## config.mk

```make
export PLATFORM = ihp-sg13g2
export DESIGN_NAME = axi2mem_wr_cmd_unroll
export DESIGN_NICKNAME = d
export VERILOG_FILES = /design/src/rtl/axi2mem_pkg.sv /design/src/rtl/axi2mem_cmd_fifo.sv /design/src/rtl/axi2mem_wr_cmd_unroll.sv
export SDC_FILE = /design/constraint.sdc
export NUM_CORES = 1
export LEC_CHECK = 0
export BUFFER_PORTS_ARGS = -buffer_cell sg13g2_buf_1
export CAP_MARGIN = 20
export CORE_ASPECT_RATIO = 0.6
export CORE_MARGIN = 18
export CORE_UTILIZATION = 50
export CTS_BUF_LIST = sg13g2_buf_4 sg13g2_buf_8
export DETAILED_ROUTE_END_ITERATION = 12
export GPL_TIMING_DRIVEN = 0
export PLACE_DENSITY = 0.83
export SLEW_MARGIN = 20
export SYNTH_ARGS = -nofsm -noshare
export SYNTH_HDL_FRONTEND = slang
export SYNTH_SLANG_ARGS = --single-unit
```

## constraint.sdc

```tcl
create_clock -name clk_i -period 3.62 [get_ports clk_i]
set_input_delay 0.724 -clock clk_i [delete_from_list [all_inputs] [get_ports clk_i]]
set_output_delay 0.724 -clock clk_i [all_outputs]
set_load 0.02 [all_outputs]
```

## src/rtl/axi2mem_pkg.sv

```systemverilog
// -----------------------------------------------------------------------------
// axi2mem_pkg
// Shared types for the axi2mem write-address path:
//   burst_t            AXI burst encoding (FIXED / INCR / WRAP)
//   state_t            unroller FSM state
//   aw_cmd_t           one buffered AW burst (id, start address, len, size, burst)
//   BURST_WRAP_LEN_OK  bit n set when len==n is a legal WRAP length (2/4/8/16 beats)
//   wrap_len_ok()      lookup into BURST_WRAP_LEN_OK
// aw_cmd_t field widths follow CMD_ID_W / CMD_ADDR_W, which are the defaults of
// the top-level AXI_ID_WIDTH / AXI_ADDR_WIDTH parameters.
// -----------------------------------------------------------------------------
package axi2mem_pkg;

    localparam int unsigned CMD_ID_W   = 6;
    localparam int unsigned CMD_ADDR_W = 32;

    typedef enum logic [1:0] {
        BURST_FIXED = 2'b00,
        BURST_INCR  = 2'b01,
        BURST_WRAP  = 2'b10
    } burst_t;

    typedef enum logic {
        ST_IDLE = 1'b0,
        ST_RUN  = 1'b1
    } state_t;

    typedef struct packed {
        logic [CMD_ID_W-1:0]   id;
        logic [CMD_ADDR_W-1:0] addr;
        logic [7:0]            len;
        logic [2:0]            size;
        burst_t                burst;
    } aw_cmd_t;

    // Bits 1, 3, 7 and 15 set.
    localparam logic [15:0] BURST_WRAP_LEN_OK = 16'h808A;

    function automatic logic wrap_len_ok(input logic [7:0] len);
        return (len[7:4] == 4'd0) && BURST_WRAP_LEN_OK[len[3:0]];
    endfunction

endpackage

```

## src/rtl/axi2mem_cmd_fifo.sv

```systemverilog
// -----------------------------------------------------------------------------
// axi2mem_cmd_fifo
// Synchronous FIFO of aw_cmd_t entries, DEPTH entries (power of two, >= 2).
// Ports:
//   clk_i, rst_i   clock, synchronous active-high reset (empties the FIFO)
//   push_i, data_i write one entry (ignored when full)
//   pop_i          drop the head entry (ignored when empty)
//   head_o         current head entry (valid when !empty_o)
//   full_o,empty_o occupancy flags
// -----------------------------------------------------------------------------
module axi2mem_cmd_fifo
    import axi2mem_pkg::*;
#(
    parameter int unsigned DEPTH = 2
) (
    input  logic    clk_i,
    input  logic    rst_i,
    input  logic    push_i,
    input  aw_cmd_t data_i,
    input  logic    pop_i,
    output aw_cmd_t head_o,
    output logic    full_o,
    output logic    empty_o
);

    localparam int unsigned PTR_W = $clog2(DEPTH);

    aw_cmd_t          mem [DEPTH];
    // One extra wrap bit distinguishes full from empty when the indices match.
    logic [PTR_W:0]   wr_ptr_q;
    logic [PTR_W:0]   rd_ptr_q;

    assign empty_o = (wr_ptr_q == rd_ptr_q);
    assign full_o  = (wr_ptr_q[PTR_W] != rd_ptr_q[PTR_W]) &&
                     (wr_ptr_q[PTR_W-1:0] == rd_ptr_q[PTR_W-1:0]);
    assign head_o  = mem[rd_ptr_q[PTR_W-1:0]];

    always_ff @(posedge clk_i) begin
        if (rst_i) begin
            wr_ptr_q <= '0;
            rd_ptr_q <= '0;
        end else begin
            if (push_i && !full_o)
                wr_ptr_q <= wr_ptr_q + 1'b1;
            if (pop_i && !empty_o)
                rd_ptr_q <= rd_ptr_q + 1'b1;
        end
    end

    always_ff @(posedge clk_i) begin
        if (push_i && !full_o)
            mem[wr_ptr_q[PTR_W-1:0]] <= data_i;
    end

endmodule

```

## src/rtl/axi2mem_wr_cmd_unroll.sv

```systemverilog
// -----------------------------------------------------------------------------
// axi2mem_wr_cmd_unroll
// Write-address stage of axi2mem: buffers AXI AW bursts and unrolls each one
// into per-beat word commands on the trans_* request/grant handshake.
// Beat n of a burst is only presented after beat n-1 has been granted.
// Ports:
//   clk_i, rst_i        clock, synchronous active-high reset
//   aw_*_i, aw_ready_o  AXI AW channel (id, addr, len, size, burst, valid/ready)
//   trans_id_o          id of the current beat
//   trans_add_o         word-aligned byte address of the current beat
//   trans_last_o        current beat is the last of its burst
//   trans_req_o         beat command valid; trans_gnt_i consumes it
//   size_err_o          one-cycle pulse the cycle after an AW with size > 2
//   busy_o              buffered bursts pending or a burst in progress
// Configuration macro: AXI2MEM_WRAP_EN
//   defined     WRAP bursts wrap at the (len+1)<<size boundary
//   undefined   WRAP bursts run as INCR and also raise size_err_o
// -----------------------------------------------------------------------------
module axi2mem_wr_cmd_unroll
    import axi2mem_pkg::*;
#(
    parameter int unsigned AXI_ID_WIDTH   = CMD_ID_W,
    parameter int unsigned AXI_ADDR_WIDTH = CMD_ADDR_W,
    parameter int unsigned CMD_FIFO_DEPTH = 2
) (
    input  logic                      clk_i,
    input  logic                      rst_i,
    input  logic [AXI_ID_WIDTH-1:0]   aw_id_i,
    input  logic [AXI_ADDR_WIDTH-1:0] aw_addr_i,
    input  logic [7:0]                aw_len_i,
    input  logic [2:0]                aw_size_i,
    input  logic [1:0]                aw_burst_i,
    input  logic                      aw_valid_i,
    output logic                      aw_ready_o,
    output logic [AXI_ID_WIDTH-1:0]   trans_id_o,
    output logic [AXI_ADDR_WIDTH-1:0] trans_add_o,
    output logic                      trans_last_o,
    output logic                      trans_req_o,
    input  logic                      trans_gnt_i,
    output logic                      size_err_o,
    output logic                      busy_o
);

    function automatic logic [2:0] clamp_size(input logic [2:0] size);
        return (size > 3'd2) ? 3'd2 : size;
    endfunction

`ifdef AXI2MEM_WRAP_EN
    function automatic logic [AXI_ADDR_WIDTH-1:0] wrap_addr(
        input logic [AXI_ADDR_WIDTH-1:0] addr,
        input logic [AXI_ADDR_WIDTH-1:0] incr,
        input logic [7:0]                len,
        input logic [2:0]                size
    );
        logic [AXI_ADDR_WIDTH-1:0] mask;
        mask = ((AXI_ADDR_WIDTH'(len) + 1'b1) << size) - 1'b1;
        return (addr & ~mask) | (incr & mask);
    endfunction
`endif

    aw_cmd_t push_cmd;
    aw_cmd_t head;
    logic    push;
    logic    fifo_full;
    logic    fifo_empty;
    logic    size_bad;

    state_t  state_q;
    state_t  state_d;
    logic    vld_p1;
    logic    load;
    logic    advance;

    logic [AXI_ID_WIDTH-1:0]   cur_id_p1;
    logic [AXI_ADDR_WIDTH-1:0] cur_addr_p1;
    logic [7:0]                cnt_p1;
    logic [2:0]                cur_size_p1;
    burst_t                    cur_burst_p1;
`ifdef AXI2MEM_WRAP_EN
    logic [7:0]                cur_len_p1;
`endif
    logic                      size_err_p1;

    logic [AXI_ADDR_WIDTH-1:0] inc;
    logic [AXI_ADDR_WIDTH-1:0] incr_addr;
    logic [AXI_ADDR_WIDTH-1:0] next_addr;

    // ---- stage p0: AW acceptance into the command FIFO ----
    assign aw_ready_o = !fifo_full;
    assign push       = aw_valid_i && aw_ready_o;

`ifdef AXI2MEM_WRAP_EN
    assign size_bad = (aw_size_i > 3'd2);
`else
    assign size_bad = (aw_size_i > 3'd2) || (aw_burst_i == 2'b10);
`endif

    always_comb begin
        push_cmd      = '0;
        push_cmd.id   = aw_id_i;
        push_cmd.addr = aw_addr_i;
        push_cmd.len  = aw_len_i;
        push_cmd.size = clamp_size(aw_size_i);
        // The reserved encoding 2'b11 is treated as INCR.
        case (aw_burst_i)
            2'b00:   push_cmd.burst = BURST_FIXED;
`ifdef AXI2MEM_WRAP_EN
            2'b10:   push_cmd.burst = BURST_WRAP;
`endif
            default: push_cmd.burst = BURST_INCR;
        endcase
    end

    axi2mem_cmd_fifo #(
        .DEPTH   (CMD_FIFO_DEPTH)
    ) u_cmd_fifo (
        .clk_i   (clk_i),
        .rst_i   (rst_i),
        .push_i  (push),
        .data_i  (push_cmd),
        .pop_i   (load),
        .head_o  (head),
        .full_o  (fifo_full),
        .empty_o (fifo_empty)
    );

    // ---- stage p1: beat unroller ----
    always_ff @(posedge clk_i) begin
        if (rst_i) begin
            state_q     <= ST_IDLE;
            size_err_p1 <= 1'b0;
        end else begin
            state_q     <= state_d;
            size_err_p1 <= push && size_bad;
        end
    end

    always_comb begin
        state_d = state_q;
        case (state_q)
            ST_IDLE: if (!fifo_empty) state_d = ST_RUN;
            ST_RUN:  if (trans_gnt_i && (cnt_p1 == 8'd0) && fifo_empty) state_d = ST_IDLE;
            default: state_d = ST_IDLE;
        endcase
    end

    // A last-beat grant with a buffered burst reloads in the same edge,
    // so consecutive bursts stream with no idle cycle between them.
    always_comb begin
        vld_p1  = 1'b0;
        load    = 1'b0;
        advance = 1'b0;
        case (state_q)
            ST_IDLE: load = !fifo_empty;
            ST_RUN: begin
                vld_p1 = 1'b1;
                if (trans_gnt_i) begin
                    if (cnt_p1 == 8'd0) load    = !fifo_empty;
                    else                advance = 1'b1;
                end
            end
            default: ;
        endcase
    end

    // Narrow beats align down to their size first, so a word address may
    // repeat for several beats.
    always_comb begin
        inc       = AXI_ADDR_WIDTH'(1) << cur_size_p1;
        incr_addr = (cur_addr_p1 & ~(inc - 1'b1)) + inc;
        next_addr = incr_addr;
        if (cur_burst_p1 == BURST_FIXED)
            next_addr = cur_addr_p1;
`ifdef AXI2MEM_WRAP_EN
        else if (cur_burst_p1 == BURST_WRAP && wrap_len_ok(cur_len_p1))
            next_addr = wrap_addr(cur_addr_p1, incr_addr, cur_len_p1, cur_size_p1);
`endif
    end

    always_ff @(posedge clk_i) begin
        if (load) begin
            cur_id_p1    <= head.id;
            cur_addr_p1  <= head.addr;
            cnt_p1       <= head.len;
            cur_size_p1  <= head.size;
            cur_burst_p1 <= head.burst;
`ifdef AXI2MEM_WRAP_EN
            cur_len_p1   <= head.len;
`endif
        end else if (advance) begin
            cnt_p1      <= cnt_p1 - 8'd1;
            cur_addr_p1 <= next_addr;
        end
    end

    // Beat fields are forced to zero outside RUN so nothing stale is visible.
    assign trans_req_o  = vld_p1;
    assign trans_id_o   = vld_p1 ? cur_id_p1 : '0;
    assign trans_add_o  = vld_p1 ? {cur_addr_p1[AXI_ADDR_WIDTH-1:2], 2'b00} : '0;
    assign trans_last_o = vld_p1 && (cnt_p1 == 8'd0);
    assign size_err_o   = size_err_p1;
    assign busy_o       = !fifo_empty || (state_q == ST_RUN);

endmodule

```

# [Word-level counts from Yosys, hierarchy flattened]
# Memories as Yosys holds them, arrays and structs flattened. A register that Yosys moved wholly into a read port is not among the register bits.
# Cells that the tools add are included.
[classes] addsub=5 n_lt_le_gt_ge=1 n_eq_ne=5 shifts=1 muxes=23 bitwise=3 reduce_logical=17
[ops] operator="$mux W32" count=4
[ops] operator="$add A32 B32 Y32" count=1
[ops] operator="$and A32 B32 Y32" count=1
[ops] operator="$not A32 Y32" count=1
[ops] operator="$shl A1 B3 Y32 const A" count=1
[ops] operator="$sub A32 B1 Y32 const B" count=1
[ops] operator="$mux W8" count=2
[ops] operator="$mux W1" count=13
[ops] operator="$logic_and A1 B1 Y1" count=8
[ops] operator="$logic_not A8 Y1" count=1
[ops] operator="$sub A8 B1 Y8 const B" count=1
[ops] operator="$mux W6" count=1
[ops] operator="$add A2 B1 Y2 const B" count=2
[ops] operator="$logic_not A2 Y1" count=2
[ops] operator="$pmux W1 S2" count=2
[ops] operator="$gt A3 B2 Y1 const B" count=1
[ops] operator="$mux W3" count=1
[ops] operator="$eq A2 B2 Y1" count=1
[ops] operator="$eq A2 B2 Y1 const B" count=1
[ops] operator="$logic_not A1 Y1" count=2
[ops] operator="$logic_or A1 B1 Y1" count=2
[ops] operator="$ne A2 B1 Y1 const B" count=1
[ops] operator="$reduce_and A2 Y1" count=1
[ops] operator="$reduce_bool A2 Y1" count=1
[ops] operator="other kinds (3)" count=3
[word_totals] regBits=57 mem_bits_rw=100 in_bits=55 out_inout_bits=43 elab_cells=65 memories=1
[memory_table] memory="u_cmd_fifo.mem" words=2 word_bits=50 read_ports=1 rd_ports_with_merged_regs=1 write_ports=1 line_no="axi2mem_cmd_fifo.sv:28" text="aw_cmd_t mem [DEPTH];"

# [Logic depth before layout (Yosys ltp)]
[logic_depth] depth_word=8 depth_mapped=8 ltp_nobuf=5

# [Cells and area by module]
# From an unflattened synthesis, not the netlist that was laid out.
[hier_totals] hier_cells=718 area_unflattened_um2=14856.0
[modules_own_cells] mod="axi2mem_cmd_fifo" instances=1 cells_each=311 area_each_um2=8765.4
[modules_own_cells] mod="axi2mem_wr_cmd_unroll" instances=1 cells_each=407 area_each_um2=6090.6

# [Worst setup path after synthesis]
# OpenSTA, ideal clock, no wires.
[synth_path] kind="input to register" from="in trans_gnt_i" to="reg cur_addr_p1[30]" setup_time_ns=0.128 t_arrival_ns=1.581 t_required_ns=3.492 slack_ns=1.911 cell_stages=8 n_path_buf=3 path_cell_list="buf_8 > nand3_1 > nor4_2 > buf_4 > buf_8 > nand4_1 > xor2_1 > o21ai_1"
[synth_via] elab_chain_len=4 word_cells_on_any_way=8 cone_classes="eq/ne (1); mux (5); reduce/logical (2)"
[synth_rtl] item="start: declaration" line_no="axi2mem_wr_cmd_unroll.sv:39" text="input logic trans_gnt_i,"
[synth_rtl] item="$mux W1" line_no="axi2mem_wr_cmd_unroll.sv:157" text="if (trans_gnt_i) begin"
[synth_rtl] item="$pmux W1 S2 / $mux W1 (equally long branches)" line_no="axi2mem_wr_cmd_unroll.sv:153" text="case (state_q)"
[synth_rtl] item="$ne A2 B1 Y1 (no source line) / $reduce_bool A2 Y1 (equally long branches)"
[synth_rtl] item="$reduce_and A2 Y1 (no source line)"
[synth_rtl] item="end signal: assignment" line_no="axi2mem_wr_cmd_unroll.sv:183" text="cur_addr_p1 <= head.addr;"
[synth_rtl] item="end signal: assignment" line_no="axi2mem_wr_cmd_unroll.sv:192" text="cur_addr_p1 <= next_addr;"
[synth_rtl] item="end: declaration" line_no="axi2mem_wr_cmd_unroll.sv:75" text="logic [AXI_ADDR_WIDTH-1:0] cur_addr_p1;"
# Parallel ways exist; a longest one is shown, timed or not.
# A chain may end at the register's enable or synchronous reset.

# [Worst setup path in the final report]
[layout_path] from="reg state_q" to="out trans_id_o[4]"
[layout_via] elab_chain_len=2
[layout_rtl] item="start: declaration" line_no="axi2mem_wr_cmd_unroll.sv:68" text="state_t state_q;"
[layout_rtl] item="start signal: assignment" line_no="axi2mem_wr_cmd_unroll.sv:133" text="state_q <= state_d;"
[layout_rtl] item="$mux W1" line_no="axi2mem_wr_cmd_unroll.sv:153"
[layout_rtl] item="$mux W6" line_no="axi2mem_wr_cmd_unroll.sv:198" text="assign trans_id_o = vld_p1 ? cur_id_p1 : '0;"
[layout_rtl] item="end: declaration" line_no="axi2mem_wr_cmd_unroll.sv:35" text="output logic [AXI_ID_WIDTH-1:0] trans_id_o,"
# No other way between the ends.

==> impl_metrics.env <==
export IMPL_clkSlewWorstSetupHoldPaths_ns=0.03
export IMPL_crit_required_ns=2.90
export IMPL_r2r_cells=11
export IMPL_critPathMaxStageDelay_ns=0.25
export IMPL_well_tap_count=0
export IMPL_cts_tree="built"
export IMPL_gp_congestion=0.507
export IMPL_min_period_over_period=0.617
export IMPL_vdd_drop_max_mv=5.18
export IMPL_setup_tns_ns=0
export IMPL_synth_comb_area_leader="multiplexers"
export IMPL_violations="fanout limit"
export IMPL_grt_overflow=0
export IMPL_slew_headroom=0.849
export IMPL_ys_seq_area_frac=0.544
export IMPL_ant_nets=0
export IMPL_p_per_area_nw_per_um2=417
export IMPL_antenna_found_initial=0
export IMPL_grt_util_metal2=0.206
export IMPL_wl_microns=28300
export IMPL_rsz0062_at_grt="no"
export IMPL_top_usage_layer="Metal2"
export IMPL_cts_max_path_buffers=3
export IMPL_cts_buffers_inserted=49
export IMPL_cp_start_kind="flop"
export IMPL_drive_gt1_frac=0.0913
export IMPL_drt_iter0_drc=250
export IMPL_crit_path_max_fanout=8
export IMPL_die_w_microns=251
export IMPL_cts_max_level=5
export IMPL_routed_via_count=5588
export IMPL_grt_pass1_vias=6084
export IMPL_whs_path_depth=2
export IMPL_grt_pass1_wl_microns=43000
export IMPL_yosys_area_share_simple=0.133
export IMPL_r2r_end="cur_addr_p1[30]"
export IMPL_muxShareOfSynthArea=0.179
export IMPL_metal4_usage=0.00108
export IMPL_netlist_instances=682
export IMPL_arrival_ns=1.51
export IMPL_slowest_stage="buf_1"
export IMPL_synth_xor_area_share=0.0335
export IMPL_synth_cell_types=34
export IMPL_hold_buffers=0
export IMPL_grt_use_metal3=0.166
export IMPL_initial_core_util=0.518
export IMPL_skew_ns=0.00630
export IMPL_min_period_ns=2.23
export IMPL_leakage_nw=717
export IMPL_slew_violations=0
export IMPL_wire_per_inst_microns=27.7
export IMPL_die_area_sq_um=41400
export IMPL_io_pins=98
export IMPL_num_rows=33
export IMPL_routed_via_density=5.48
export IMPL_synth_compound_area_frac=0.0635
export IMPL_cts_sinks=154
export IMPL_yosys_warnings=1
export IMPL_drv_cap=0
export IMPL_post_route_drc_count=0
export IMPL_r2r_start="state_q"
export IMPL_netlist_area_leader_share=0.544
export IMPL_tightest_slew_ns=0.378
export IMPL_pre_cts_ws_ns=1.36
export IMPL_die_y_microns=165
export IMPL_max_freq_mhz=448
export IMPL_netlist_top_cells_area="dfrbpq_1, mux2_1, o21ai_1"
export IMPL_yosys_area_top_type="dfrbpq_1"
export IMPL_worst_setup_path_end_kind="primary output"
export IMPL_hold_end="u_cmd_fifo.mem[1][1]"
export IMPL_finalSetupViolCount=0
export IMPL_cts_setup_buffers=0
export IMPL_syn_area_per_cell_sq_um=20.3
export IMPL_hold_class="reg -> reg"
export IMPL_ctsResizeCount=0
export IMPL_cp_startpoint="state_q"
export IMPL_cp_common_cell="buf_1"
export IMPL_status="finished with violations"
export IMPL_syn_area_sq_um=13900
export IMPL_synth_seq_cells=154
export IMPL_ys_flop_type="dfrbpq_1"
export IMPL_antenna_cells=0
export IMPL_syn_to_final_growth_pct=23.3
export IMPL_worst_setup_path_type="reg -> out"
export IMPL_core_sq_um=26800
export IMPL_dp_hpwl_microns=22200
export IMPL_grt_max_degree=17
export IMPL_path_cells="buf_2, buf_1, buf_1, buf_1, and2_1, buf_1"
export IMPL_drv_fanout=1
export IMPL_hold_violations=0
export IMPL_fin_ws_ns=1.39
export IMPL_grtUsageTotal=0.0925
export IMPL_portBuffers=93
export IMPL_dr_pass1_iters=4
export IMPL_rrSetupSlack_ns=1.77
export IMPL_nets=1070
export IMPL_hp_start="u_cmd_fifo.mem[1][1]"
export IMPL_insertion_delay_ns=0.30
export IMPL_cts_root_buf="buf_8"
==> cells in the final DEF (no fill, tap or decap), drive strengths merged, types with 17 or more instances in the layout <==
master | synthesis | layout
nor2 | 29 | 29
xor2 | 17 | 17
inv | 14 | 20
nand3 | 18 | 18
nand4 | 21 | 21
o21ai | 42 | 42
dfrbpq | 154 | 154
tiehi | 1 | 154
a21oi | 32 | 32
buf | 52 | 229
nand2 | 42 | 42
and2 | 39 | 39
mux2 | 137 | 137
==> metrics by stage <==
stage	util	std cells	area [sq um]	power, mW	hold WS (ns)
floorplan	-	836	15000	4.96	0.263
global placement	0.585	929	15700	5.44	0.274
detailed placement	0.594	964	15900	5.61	0.291
CTS	0.639	1019	17100	7.14	0.299
global route	0.639	1019	17100	7.49	0.321
finish	0.639	1019	17100	7.13	0.301
==> cells in the mapped netlist, drive strengths merged, types with 14 or more instances <==
master,count
nand3,18
inv,14
nor2b,14
and2,39
nand2,42
o21ai,42
xor2,17
dfrbpq,154
xnor2,15
nor2,29
a21oi,32
mux2,137
buf,52
nand4,21
==> state kept, by name, indices dropped and copies added, names as in the netlist, named ones only <==
signal,flops
u_cmd_fifo.mem,98
cur_addr_p1,32
cnt_p1,8
cur_id_p1,6
cur_size_p1,2
u_cmd_fifo.rd_ptr_q,2
u_cmd_fifo.wr_ptr_q,2
cur_burst_p1,1
size_err_o,1
state_q,1
==> report_power, final <==
part           internal, mW  switching [mW]
Clock                 0.994           0.530
Combinational         0.969            1.02
Sequential             3.30           0.316
==> layout make-up <==
type | instances | area [sq um]
fillers | 1297 | 9670
flip-flops and latches | 154 | 7540
repair buffers | 128 | 929
tie cells | 156 | 1130
inverters | 14 | 76.2
multi-input cells | 460 | 5670
clock buffers | 49 | 1160
clock inverters | 6 | 32.7
plain buffers | 52 | 557
==> worst max-delay path: cells and delay by family (launching register included) <==
family | cells | cell delay (ns)
buffers and inverters | 5 | 0.86
AND/OR/NAND/NOR | 1 | 0.15
flip-flops | 1 | 0.20
==> routing by layer <==
metal	routed length, microns	vias up
Metal2	13700	2450
Metal4	657	0
Metal1	-	3016
Metal5	0	-
Metal3	13900	122
==> cell families (layout without fill, tap and decap cells) <==
| family | after synthesis | in the layout |
|---|---|---|
| buffers and inverters | 66 | 249 |
| XOR/XNOR | 32 | 32 |
| AND/OR/NAND/NOR | 201 | 201 |
| AO/OA/AOI/OAI | 90 | 90 |
| multiplexers | 137 | 137 |
| other | 2 | 156 |
| flip-flops | 154 | 154 |
==> how the worst max path moves through the flow <==
| stage | endpoint | slack, ns | cells past startpoint |
|---|---|---|---|
| 3_5_place_dp | cur_addr_p1[25] | 1.36 | 10 |
| 4_1_cts | trans_id_o[4] | 1.35 | 6 |
| 5_1_grt | trans_id_o[4] | 1.25 | 6 |
| 2_1_floorplan | cur_addr_p1[30] | 1.91 | 8 |
| 3_3_place_gp | cur_addr_p1[27] | 1.78 | 8 |
| 6_report | trans_id_o[4] | 1.39 | 6 |
No activity file was read; power rests on OpenSTA's default activity.
